<file path="src/rtl/uart_tx_arbiter.sv">
// Round-robin scheduler sharing one UART byte transmitter among N_REQ
// byte producers. Multi-byte packets stay contiguous via a grant lock
// that is dropped if the owner stays silent for LOCK_TO clocks.
module uart_tx_arbiter #(
  parameter int          N_REQ      = 4,
  parameter logic [9:0]  GAP_CYCLES = 10'd0,
  parameter logic [19:0] LOCK_TO    = 20'd868000
) (
  input  logic               clk,
  input  logic               rst,
  input  logic [N_REQ-1:0]   req_vld,
  input  logic [8*N_REQ-1:0] req_data,
  input  logic [N_REQ-1:0]   req_last,
  output logic [N_REQ-1:0]   req_ack,
  input  logic               tx_ready,
  input  logic               tx_done,
  output logic               tx_start,
  output logic [7:0]         tx_data,
  output logic [N_REQ-1:0]   grant,
  output logic               locked,
  output logic               busy
);

  localparam int PW = (N_REQ > 1) ? $clog2(N_REQ) : 1;

  typedef enum logic [1:0] {
    S_IDLE  = 2'd0,
    S_ISSUE = 2'd1,
    S_WAIT  = 2'd2,
    S_GAP   = 2'd3
  } state_t;

  state_t             r_state;
  logic [PW-1:0]      r_ptr;
  logic [19:0]        r_lock_cnt;
  logic [9:0]         r_gap_cnt;
  logic [N_REQ-1:0]   r_grant;
  logic               r_locked;
  logic               r_busy;
  logic               r_tx_start;
  logic [7:0]         r_tx_data;
  logic [N_REQ-1:0]   r_req_ack;

  // Candidate requester indices in search order: ptr+1, ptr+2, ... mod N_REQ
  logic [PW-1:0]      w_cand [N_REQ];

  generate
    for (genvar gi = 0; gi < N_REQ; gi++) begin : g_cand
      logic [PW:0] w_sum;
      assign w_sum       = {1'b0, r_ptr} + (PW+1)'(gi + 1);
      assign w_cand[gi]  = (w_sum >= (PW+1)'(N_REQ)) ? PW'(w_sum - (PW+1)'(N_REQ))
                                                      : w_sum[PW-1:0];
    end
  endgenerate

  logic [PW-1:0]      w_win;
  logic               w_any;

  // Round-robin pick: lowest search offset with a valid request wins
  always_comb begin
    w_any = 1'b0;
    w_win = r_ptr;
    for (int k = N_REQ - 1; k >= 0; k--) begin
      if (req_vld[w_cand[k]]) begin
        w_any = 1'b1;
        w_win = w_cand[k];
      end
    end
  end

  // While locked only the owner (held in r_ptr) may be served
  logic [PW-1:0]      w_sel;
  logic               w_sel_vld;
  logic [7:0]         w_sel_data;
  logic [N_REQ-1:0]   w_sel_onehot;

  assign w_sel        = r_locked ? r_ptr : w_win;
  assign w_sel_vld    = r_locked ? req_vld[r_ptr] : w_any;
  assign w_sel_data   = req_data[{w_sel, 3'b000} +: 8];
  assign w_sel_onehot = {{(N_REQ-1){1'b0}}, 1'b1} << w_sel;

  // Main scheduler FSM with registered outputs
  always_ff @(posedge clk or posedge rst) begin
    if (rst) begin
      r_state    <= S_IDLE;
      r_ptr      <= PW'(N_REQ - 1);
      r_lock_cnt <= '0;
      r_gap_cnt  <= '0;
      r_grant    <= '0;
      r_locked   <= 1'b0;
      r_busy     <= 1'b0;
      r_tx_start <= 1'b0;
      r_tx_data  <= 8'h00;
      r_req_ack  <= '0;
    end else begin
      r_tx_start <= 1'b0;
      r_req_ack  <= '0;
      unique case (r_state)
        S_IDLE: begin
          if (w_sel_vld && tx_ready) begin
            r_tx_data  <= w_sel_data;
            r_grant    <= w_sel_onehot;
            r_ptr      <= w_sel;
            r_locked   <= ~req_last[w_sel];
            r_lock_cnt <= '0;
            r_tx_start <= 1'b1;
            r_req_ack  <= w_sel_onehot;
            r_busy     <= 1'b1;
            r_state    <= S_ISSUE;
          end else if (r_locked && !req_vld[r_ptr]) begin
            // Silent owner: drop the lock once the timeout expires
            if (r_lock_cnt == LOCK_TO - 20'd1) begin
              r_locked   <= 1'b0;
              r_grant    <= '0;
              r_lock_cnt <= '0;
            end else begin
              r_lock_cnt <= r_lock_cnt + 20'd1;
            end
          end
        end
        S_ISSUE: begin
          r_state <= S_WAIT;
        end
        S_WAIT: begin
          if (tx_done) begin
            if (GAP_CYCLES == 10'd0) begin
              r_state <= S_IDLE;
              r_busy  <= 1'b0;
              if (!r_locked) r_grant <= '0;
            end else begin
              r_state   <= S_GAP;
              r_gap_cnt <= '0;
            end
          end
        end
        S_GAP: begin
          if (r_gap_cnt == GAP_CYCLES - 10'd1) begin
            r_state <= S_IDLE;
            r_busy  <= 1'b0;
            if (!r_locked) r_grant <= '0;
          end else begin
            r_gap_cnt <= r_gap_cnt + 10'd1;
          end
        end
        default: begin
          r_state <= S_IDLE;
        end
      endcase
    end
  end

  assign req_ack  = r_req_ack;
  assign tx_start = r_tx_start;
  assign tx_data  = r_tx_data;
  assign grant    = r_grant;
  assign locked   = r_locked;
  assign busy     = r_busy;

endmodule

</file>
<file path="config.mk">
export PLATFORM = asap7
export DESIGN_NAME = uart_tx_arbiter
export DESIGN_NICKNAME = d
export VERILOG_FILES = /design/src/rtl/uart_tx_arbiter.sv
export SDC_FILE = /design/constraint.sdc
export NUM_CORES = 1
export LEC_CHECK = 0
export BUFFER_PORTS_ARGS = -buffer_cell BUFx2_ASAP7_75t_R
export CAP_MARGIN = 10
export CORE_MARGIN = 1
export CORE_UTILIZATION = 47
export CORNER = TC
export CTS_CLUSTER_SIZE = 24
export DETAILED_ROUTE_END_ITERATION = 10
export PLACE_DENSITY = 0.73
export SKIP_LAST_GASP = 1
export SLEW_MARGIN = 0
export SYNTH_ARGS = -nofsm -noshare
export SYNTH_HDL_FRONTEND = slang
export SYNTH_SLANG_ARGS = --single-unit
</file>
<file path="constraint.sdc">
# times in ps, capacitances in fF
create_clock -name clk -period 295 [get_ports clk]
set_input_delay 14.75 -clock clk [delete_from_list [all_inputs] [get_ports clk]]
set_output_delay 14.75 -clock clk [all_outputs]
set_load 2 [all_outputs]
</file>
; Word-level counts from Yosys, hierarchy flattened
; Index checks and enable logic that the tools add are counted.
[word_totals]
output_inout_bits = 19
reg_bits = 53
word_cells = 109
[classes]
reduce_logical = 14
n_eq_ne = 10
n_addsub = 10
n_lt_le_gt_ge = 10
n_mux = 51
shifts = 2
n_bitwise = 2
[op_table]
columns = operator, count
row1 = $mux W20, 3
row2 = $mux W4, 8
row3 = $shiftx A32 B6 Y8, 1
row4 = $mux W2, 12
row5 = $add A20 B1 Y20 const B, 1
row6 = $eq A20 B20 Y1 const B, 1
row7 = $mux W1, 19
row8 = $lt A2 B3 Y1 const B, 6
row9 = $bmux W1 S2, 6
row10 = $ge A3 B3 Y1 const B, 4
row11 = $pmux W4 S3, 1
row12 = $add A10 B1 Y10 const B, 1
row13 = $eq A10 B10 Y1 const B, 1
row14 = $pmux W2 S4, 1
row15 = $sub A2 B1 Y2 const B, 4
row16 = $add A2 B2 Y3 const B, 2
row17 = $ne A2 B2 Y1 const B, 3
row18 = $ne A3 B3 Y1 const B, 2
row19 = $reduce_and A2 Y1, 3
row20 = $reduce_and A3 Y1, 2
row21 = $reduce_and A5 Y1, 1
row22 = $eq A2 B2 Y1 const B, 2
row23 = $reduce_and A4 Y1, 1
row24 = $reduce_bool A2 Y1, 2
row25 = other kinds (10), 12

; Depth between registers and ports, before layout
; Gate-level depths: netlist of the first run.
[depth]
word_depth = 14
mapped_depth = 10

; Least setup slack after synthesis of the first run
; OpenSTA, ideal clock, no wires.
[synth_timing]
kind = flip-flop to flip-flop
start = register r_ptr[1]
end = register r_tx_data[0], in the netlist tx_data[0]
t_required_ps = 266.6
setup_slack_ps = -37.5
stages_incl_launch_ff = 10
setup_ps = 28.4
n_path_buf = 2
arrival_time_ps = 304.1
path_cell_list = DFFASRHQNx1 > INVx2 > OR4x1 > AND4x1 > BUFx3 > AND2x4 > BUFx3 > OR3x1 > AO32x1 > OAI21x1
[synth_via]
elab_chain_len = 12
word_cells_on_any_way = 39
[synth_rtl]
columns = item, line
row1 = from (decl), 34  ; logic [PW-1:0] r_ptr;
row2 = from (signal assigned), 86  ; r_ptr <= PW'(N_REQ - 1);
row3 = from (signal assigned), 103  ; r_ptr <= w_sel;
row4 = "parallel branches: the longest is 12 deep, another holds $add A2 B3 Y3", -
row5 = to (signal assigned), 101  ; r_tx_data <= w_sel_data;
row6 = to (decl), 41  ; logic [7:0] r_tx_data;
; Several ways; the timed one is not identified. The select of a mux whose other input is x is not followed.
; A chain may end at the register's enable or synchronous reset.

; Worst setup path after layout of the first run
[layout_timing]
start = register r_ptr[0]
end = register r_tx_data[2], in the netlist tx_data[2]
; The elaborated chain is that of the path after synthesis.

==> reports/qor.yml, run 1 <==
worstSkewPairLatency_ps: 60
powerDensity_nw_per_um2: 5620
nets: 582
swShare_pct: 35.2
r2r_end: "tx_data[2]"
drt_wl_total_um: 974
port_buffers: 62
grt_usage_pct: 8.64
violations: "negative setup slack"
cp_slowest_cell: "DFFASRHQNx1"
area_growth_syn_to_layout_pct: 39.1
setup_slack_ps: -37.4
maxCapViolations: 0
slew_violations: 0
drc: 0
setup_violations: 37
crit_family: "compound AO/OA/AOI/OAI gates"
placed_cell_area_um2: 59.7
yosysWarnings: 1
clk_pin_slew_ps: 53
slew_headroom_pct: 65.1
synthDistinctLibCells: 34
period_share_pct: 113
synth_comb_area_leader: "compound AO/OA/AOI/OAI gates"
power_frac_comb_pct: 28.9
synth_xor_xnor_area_share_pct: 4.88
startpoint_type: "flip-flop"
seq_power_share_pct: 42.2
first_pass_iters: 3
r2r_start: "r_ptr[0]"
hold_end: "tx_data[4]"
crit_cells: 8
grt-ovfl-total: 0
seq_area_um2: 20.1
via_per_inst: 6.20
end_kind: "flip-flop"
worst_pin_slew_ps: 112
peakVddDrop_mv: 2.92
synth_seq_area_share_pct: 43.4
die_area_um2: 142
fin_skew_ps: 7.85
netlist_instances: 335
gp_congestion: 0.546
nFillCells: 508
avgRoutedWirePerCell_um: 1.59
worst-path-buf-inv: 2
synthAdderAreaFrac_pct: 0
p_leak_nw: 54.7
fp.dieH_um: 11.9
floorplan.initialDensity_pct: 48.2
power.internal_uw: 234
cts_tree: "done"
fin_crit_ps: 332
p_total_uw: 362
dr_wl_m3_um: 518
worstPathRequired_ps: 337
r2r_slack_ps: -37
ant_nets: 0
power_frac_clock_pct: 29.0
vias: 3787
dieWidth_um: 11.9
max_freq_mhz: 3010
drive_gt1_share_pct: 44.0
netlist_area_um2: 46.3
hold_violations: 0
r2r_cells: 8
hold_path_startpoint: "req_data[12]"
antenna_cells: 0
rsz0062_at_grt: "yes"
wl_m2_um: 324
num_rows: 36
synth_compound_area_share_pct: 22.6
grt_pass1_vias: 3582
crit_fanout: 5
synth-seq-cells: 53
status: "finished with violations"
clockRootBuffer: "BUFx2"
switching_power_uw: 127
place_hpwl_um: 713
worstPathCellList: "BUFx3 -> OR4x1 -> AND3x2 -> AOI21x1 -> BUFx3 -> OAI21x1 -> AO32x1 -> OAI21x1"
arrival_ps: 374
worstSetupPathType: "flip-flop to flip-flop"
syn_avg_cell_area_um2: 0.138
clock_sinks: 53
io_pins: 63
m4_length_um: 92
synth-simple-area-share_pct: 21.1
initialDrtViolationCount: 72
grt_pass1_wl_mm: 1.59
fin_util_pct: 67.0
multi_input_area_um2: 23.0
worst_hold_path.num_cells: 5
htreeDepth: 2
clockBufferDepth: 2
cts_made_buffers: 5
grt_max_degree: 29
stdcell_area_um2: 64.4
hp-class: "input pin to flip-flop"
placeableCoreArea_um2: 96.1
hold_slack_ps: 0.695
worst_path_largest_cell_delay_ps: 88
worst register-to-register path, stage by stage (launching register included):
cell         delay, ps
DFFASRHQNx1         88
BUFx3               33
OR4x1               36
AND3x2              26
AOI21x1             35
BUFx3               37
OAI21x1             11
AO32x1              34
OAI21x1             15
metrics by stage:
stage / setup slack [ps] / setup TNS [ps] / instances
2_1_floorplan: -31.4 / -429 / 387
4_1_cts: -32.3 / -585 / 608
3_5_place_dp: -26.5 / -470 / 570
5_1_grt: -47.0 / -1056 / 611
3_3_place_gp: -21.5 / -351 / 570
6_report: -37.4 / -720 / 611
layer usage:
layer	share of wire, %	track usage, %
M2	33	18.3
M3	53	18.7
M4	9.4	2.69
M5	3.9	2.28
M6	0	0
M7	0	0
worst max-delay path by stage:
stage	start	end	slack, ps
after global routing	r_ptr[0]	tx_data[2]	-47
after detailed placement	r_ptr[0]	r_lock_cnt[16]	-27
after CTS	r_ptr[0]	r_lock_cnt[16]	-32
after floorplan	r_ptr[1]	tx_data[0]	-31
final	r_ptr[0]	tx_data[2]	-37
after global placement	r_lock_cnt[3]	r_lock_cnt[16]	-22
synth_stat cells:
| library cell | number | area [µm²] |
|---|---|---|
| NOR2x2 | 1 | 0.146 |
| NOR2x1 | 6 | 0.525 |
| AO32x1 | 8 | 0.933 |
| BUFx6f | 3 | 0.437 |
| DFFASRHQNx1 | 53 | 20.1 |
| OR4x1 | 11 | 1.12 |
| XOR2x2 | 9 | 1.44 |
| BUFx2 | 8 | 0.583 |
| INVx1 | 49 | 2.14 |
| INVx4 | 1 | 0.0875 |
| AND4x1 | 2 | 0.204 |
| OA211x2 | 7 | 0.816 |
| AND2x2 | 15 | 1.31 |
| XOR2x1 | 1 | 0.175 |
| AND3x2 | 1 | 0.102 |
| INVx2 | 2 | 0.117 |
| OAI21x1 | 37 | 4.32 |
| AND2x4 | 3 | 0.437 |
| OR3x1 | 27 | 2.36 |
| AND3x1 | 9 | 0.787 |
| AOI22x1 | 1 | 0.146 |
| AO21x1 | 23 | 2.01 |
| XNOR2x2 | 4 | 0.642 |
| OA21x2 | 13 | 1.33 |
| AO221x1 | 1 | 0.146 |
| OR5x1 | 2 | 0.233 |
| AO211x2 | 1 | 0.233 |
| BUFx3 | 3 | 0.262 |
| TIEHIx1 | 1 | 0.0437 |
| AOI211x1 | 1 | 0.175 |
| AOI21x1 | 2 | 0.233 |
| OR2x2 | 9 | 0.787 |
| NAND2x1 | 20 | 1.75 |
| AO22x1 | 1 | 0.131 |
final cells by class:
type	instances	share of cell area [%]
well taps	72	3.26
clock inverters	2	0.634
clock buffers	6	0.838
inverters	52	3.69
repair buffers	158	21.0
tie cells	53	3.60
multi-input cells	215	35.8
flip-flops and latches	53	31.2
state kept, by name, indices dropped and copies added, names as in the netlist:
signal and cells:
r_lock_cnt 20, r_gap_cnt 10, tx_data 8, grant 4, req_ack 4, r_ptr 2
r_state 2, busy 1, locked 1, tx_start 1
power groups by stage:
stage | Clock (mW) | Sequential (mW) | Combinational [mW]
final | 0.105 | 0.152 | 0.104
after global routing | 0.111 | 0.153 | 0.110
after CTS | 0.106 | 0.152 | 0.101
after detailed placement | 0 | 0.158 | 0.0947
after global placement | 0 | 0.158 | 0.0937
after floorplan | 0 | 0.159 | 0.0621
cell families (layout without fill, tap and decap cells):
logic type | after synthesis | in the layout
flops | 53 | 53
other cells | 1 | 53
simple gates | 106 | 106
compound gates | 95 | 95
buf+inv | 66 | 218
xor+xnor | 14 | 14
placed cells by master, fill, tap and decap left out, types with 2 or more instances in the layout:
cell and n:
AND2x4 9, NAND2x1 20, OA211x2 7, OR5x1 2, DFFASRHQNx1 53, NOR2x1 5, TIEHIx1 53, AO21x1 21
OR3x1 26, INVx2 3, OA21x2 13, BUFx2 91, OR4x1 11, AO21x2 2, BUFx3 57, BUFx6f 12
AOI21x1 2, OR2x2 8, AO32x1 8, AND3x1 9, XOR2x2 9, NOR2x2 2, OAI21x1 37, XNOR2x2 4
INVx1 48, AND2x2 9, AND4x1 2
timing repair:
item / in CTS / in global routing
setup buffers: 5 / 0
gates resized for setup: 21 / 10
pin swaps: 12 / 11
cloned: 2 / 2
hold buffers: 23 / 1
endpoints found under the hold margin: 35 / 1
endpoints found under the setup margin: 36 / 40
(Power assumes the default switching activity.)
==> run 2, diff against run 1 <==
--- a/config.mk
+++ b/config.mk
@@ -12,6 +12,7 @@
 export CORNER = TC
 export CTS_CLUSTER_SIZE = 24
 export DETAILED_ROUTE_END_ITERATION = 10
+export HOLD_SLACK_MARGIN = 5.0
 export PLACE_DENSITY = 0.73
 export SKIP_LAST_GASP = 1
 export SLEW_MARGIN = 0
==> reports/qor.yml, run 2 (synthesis gave the netlist of run 1 again) <==
status: "finished with violations"
violations: "negative setup slack"
clockRootBuffer: "BUFx2"
fp.dieH_um: 11.9
fin_crit_ps: 333
clock_sinks: 53
worstPathRequired_ps: 340
clk_pin_slew_ps: 54
clockBufferDepth: 2
grt_pass1_vias: 3719
rsz0062_at_grt: "yes"
p_leak_nw: 55.6
avgRoutedWirePerCell_um: 1.61
slew_headroom_pct: 73.0
vias: 3844
hold_violations: 0
slew_violations: 0
seq_power_share_pct: 41.8
grt_max_degree: 29
setup_tns_ps: -725
htreeDepth: 2
crit_cells: 7
switching_power_uw: 128
num_rows: 36
maxCapViolations: 0
swShare_pct: 35.3
nFillCells: 507
crit_fanout: 5
cp_slowest_cell: "DFFASRHQNx1"
worstSetupPathType: "flip-flop to flip-flop"
worstPathCellList: "NAND2x1 -> OA21x2 -> AOI211x1 -> OR4x1 -> OR3x1 -> XOR2x2 -> AND2x2"
worst-path-buf-inv: 0
period_share_pct: 113
worst_hold_path.num_cells: 5
port_buffers: 62
worst_path_largest_cell_delay_ps: 88
worstSkewPairLatency_ps: 61
power_frac_comb_pct: 29.4
p_total_uw: 364
crit_family: "simple AND/OR/NAND/NOR gates"
mostFrequentLayoutCells: "111 x BUFx2, 56 x BUFx3, 53 x DFFASRHQNx1, 53 x TIEHIx1, 48 x INVx1"
worst_pin_slew_ps: 86.3
dp_cells: 570
arrival_ps: 378
dieWidth_um: 11.9
via_per_inst: 6.11
setup_slack_ps: -37.8
stdcell_area_um2: 65.5
io_pins: 63
fin_skew_ps: 8.39
floorplan.initialDensity_pct: 48.2
place_hpwl_um: 713
power_frac_clock_pct: 28.8
multi_input_area_um2: 23.0
cts_made_buffers: 5
grt-ovfl-total: 0
powerDensity_nw_per_um2: 5560
peakVddDrop_mv: 2.93
seq_area_um2: 20.1
instances_no_fill: 629
max_freq_mhz: 3000
startpoint_type: "flip-flop"
placeableCoreArea_um2: 96.1
end_kind: "flip-flop"
gp_congestion: 0.546
ant_nets: 0
r2r_cells: 7
first_pass_iters: 3
grt_pass1_wl_mm: 1.67
cts_tree: "done"
nets: 600
final_common_cell: "BUFx2"
placed_cell_area_um2: 59.7
grt_usage_pct: 9.13
area_growth_syn_to_layout_pct: 41.6
drc: 0
die_area_um2: 142
hp-class: "input pin to flip-flop"
initialDrtViolationCount: 110
drive_gt1_share_pct: 45.8
drt_wl_total_mm: 1.01
hold_slack_ps: 6.52
largest_register_ff_count: 20
power.internal_uw: 236
antenna_cells: 0
setup_violations: 37
top_register: "r_lock_cnt"
-- run 2: cell count changes in the layout (fill, tap and decap cells not counted), sizes merged --
| cell | previous run | this run |
|---|---|---|
| BUF | 164 | 182 |
-- run 2: final cells by class --
cell class / instances / share of cell area, %
tap: 72 / 3.20
sequential: 53 / 30.7
clock inverter: 2 / 0.623
timing repair buffer: 176 / 22.4
clock buffer: 6 / 0.823
tie: 53 / 3.54
inverter: 52 / 3.63
multi-input combinational: 215 / 35.2
-- run 2: path summary, 6_finish.rpt --
path | end | slack (ps) | startpoint
max | r_lock_cnt[16] | -38 | r_ptr[0]
min | tx_data[4] | 7 | req_data[4]
max reg2reg | r_lock_cnt[16] | -38 | r_ptr[0]
min reg2reg | r_gap_cnt[9] | 58 | r_gap_cnt[9]
max in group asynchronous | r_lock_cnt[3] | 184 | rst
min in group asynchronous | r_lock_cnt[13] | 24 | rst
-- run 2: stage by stage --
step                utilization, %  worst slack (ps)
floorplan                        -             -31.4
global placement              62.2             -21.5
detailed placement            62.2             -26.5
CTS                           68.0             -32.3
global route                  68.2             -46.2
finish                        68.2             -37.8
-- run 2: what timing repair did --
item | in CTS | in global routing
endpoints found under the hold margin | 36 | 1
hold buffers | 43 | 1
setup endpoints to repair | 36 | 40
resized for setup | 21 | 3
setup buffers | 5 | 0
cloned | 2 | 0
pin swaps | 12 | 6
-- run 2: worst min-delay path: stages --
cell and delay (ps):
BUFx2 15, BUFx2 18, OAI21x1 6, AO32x1 24, OAI21x1 10
-- run 2: power by group through the flow --
stage | registers, mW | clock network (mW) | logic (mW)
floorplan | 0.159 | 0 | 0.0621
global placement | 0.158 | 0 | 0.0937
detailed placement | 0.158 | 0 | 0.0947
CTS | 0.152 | 0.106 | 0.106
global route | 0.153 | 0.111 | 0.112
finish | 0.152 | 0.105 | 0.107
-- run 2: metal layers --
layer | vias to the layer above | global-route usage (%) | wire length, µm
M7 | - | 0 | 0
M6 | 0 | 0 | 0
M5 | 0 | 2.91 | 49
M4 | 44 | 2.83 | 88
M3 | 218 | 19.9 | 543
M2 | 2065 | 18.8 | 331
M1 | 1517 | - | -
==> run 3, diff against run 2 <==
--- a/config.mk
+++ b/config.mk
@@ -7,7 +7,7 @@
 export LEC_CHECK = 0
 export BUFFER_PORTS_ARGS = -buffer_cell BUFx2_ASAP7_75t_R
 export CAP_MARGIN = 10
-export CORE_MARGIN = 1
+export CORE_MARGIN = 2
 export CORE_UTILIZATION = 47
 export CORNER = TC
 export CTS_CLUSTER_SIZE = 24
==> reports/qor.yml, run 3 (synthesis gave the netlist of run 1 again) <==
fin_skew_ps: 8.12
ant_nets: 0
crit_fanout: 5
clk_pin_slew_ps: 49
peakVddDrop_mv: 2.06
r2r_slack_ps: -38
clockBufferDepth: 2
floorplan.initialDensity_pct: 48.4
crit_start: "r_lock_cnt[1]"
area_growth_syn_to_layout_pct: 46.0
fp.dieH_um: 13.9
violations: "negative setup slack"
die_area_um2: 194
place_hpwl_um: 778
worstSetupPathType: "flip-flop to flip-flop"
cts_made_buffers: 5
num_rows: 36
pre_cts_slack_ps: -28.7
p_leak_nw: 60.2
grt_pass1_wl_mm: 1.75
r2r_start: "r_lock_cnt[1]"
worstSkewPairLatency_ps: 61
period_share_pct: 113
worstPathRequired_ps: 339
nets: 611
multi_input_area_um2: 23.4
grt_max_degree: 24
grt_usage_pct: 6.73
port_buffers: 62
antenna_cells: 0
top_register: "r_lock_cnt"
instances_no_fill: 639
r2r_cells: 7
end_kind: "flip-flop"
worst_pin_slew_ps: 75.2
slew_violations: 0
clock_sinks: 53
maxCapViolations: 0
grt-ovfl-total: 0
final_common_cell: "BUFx2"
seq_area_um2: 20.1
drive_gt1_share_pct: 47.4
status: "finished with violations"
r2r_end: "r_lock_cnt[16]"
powerDensity_nw_per_um2: 5320
avgRoutedWirePerCell_um: 1.75
largest_register_ff_count: 20
clockRootBuffer: "BUFx2"
vias: 3949
gp_congestion: 0.553
setup_violations: 38
placeableCoreArea_um2: 95.5
slew_headroom_pct: 76.5
nFillCells: 459
fin_crit_ps: 333
max_freq_mhz: 3000
grt_pass1_vias: 3753
via_per_inst: 6.18
startpoint_type: "flip-flop"
hold_violations: 0
hold_slack_ps: 5.44
drt_wl_total_mm: 1.12
arrival_ps: 377
rsz0062_at_grt: "yes"
dp_cells: 569
io_pins: 63
dieWidth_um: 13.9
mostFrequentLayoutCells: "111 x BUFx2, 56 x BUFx3, 53 x DFFASRHQNx1, 53 x TIEHIx1, 47 x INVx1"
initialDrtViolationCount: 48
crit_end: "r_lock_cnt[16]"
first_pass_iters: 4
drc: 0
htreeDepth: 2
hp-class: "input pin to flip-flop"
cts_tree: "done"
p_total_uw: 360
setup_slack_ps: -38.3
run 3: changes by cell type in the layout (fill, tap and decap cells not counted), sizes merged:
cell,change
INV,+1
BUF,+10
CKINVDC,-1
run 3: what timing repair did:
action / in CTS / in global routing
gates cloned: 3 / 2
hold endpoints to repair: 27 / 1
setup buffers: 8 / 9
pin swaps: 17 / 14
resized for setup: 26 / 17
setup endpoints to repair: 34 / 38
hold buffers: 41 / 2
run 3: worst min-delay path by stage:
stage / start / endpoint / slack [ps] / cells after the start
global route: req_last[3] / locked / 4 / 5
finish: req_data[1] / tx_data[1] / 5 / 5
CTS: req_data[1] / tx_data[1] / 5 / 5
global placement: rst / r_gap_cnt[7] / 38 / 2
detailed placement: rst / r_gap_cnt[7] / 37 / 2
floorplan: req_last[2] / locked / 33 / 2
run 3: area by class of cell:
cell class                 instances  share of cell area (%)
tie                               53                    3.43
clock buffer                       5                   0.540
timing repair buffer             187                    24.7
multi-input combinational        215                    34.6
clock inverter                     2                   0.281
inverter                          52                    3.56
sequential                        53                    29.7
tap                               72                    3.11
run 3: critical path, stage by stage (launching register included):
cell         delay, ps
DFFASRHQNx1         71
OR4x1               45
OR2x2               27
OR3x1               32
OR4x1               51
OR3x1               40
XOR2x2              35
AND2x2              19
run 3: report_power, final:
group	switching, mW	total, mW	internal [mW]
Combinational	0.0548	0.118	0.0634
Sequential	0.00497	0.152	0.147
Clock	0.0676	0.0891	0.0215
run 3: per-stage QoR:
stage	TNS, ps	cell area, µm²	util, %
final	-795	67.5	70.7
after global routing	-1033	67.5	70.7
after CTS	-620	65.7	68.8
after detailed placement	-375	60.0	62.8
after global placement	-314	60.0	62.8
after floorplan	-429	48.6	-
run 3: routing by layer:
metal / part of all wire [%] / wire length [µm] / global-route usage, % / vias up
M6: 0 / 0 / 0 / 0
M3: 52 / 577 / 14.4 / 269
M2: 32 / 358 / 13.4 / 2082
M1: - / - / - / 1538
M4: 11 / 121 / 2.40 / 60
M5: 5.5 / 61 / 2.45 / 0
M7: 0 / 0 / 0 / -
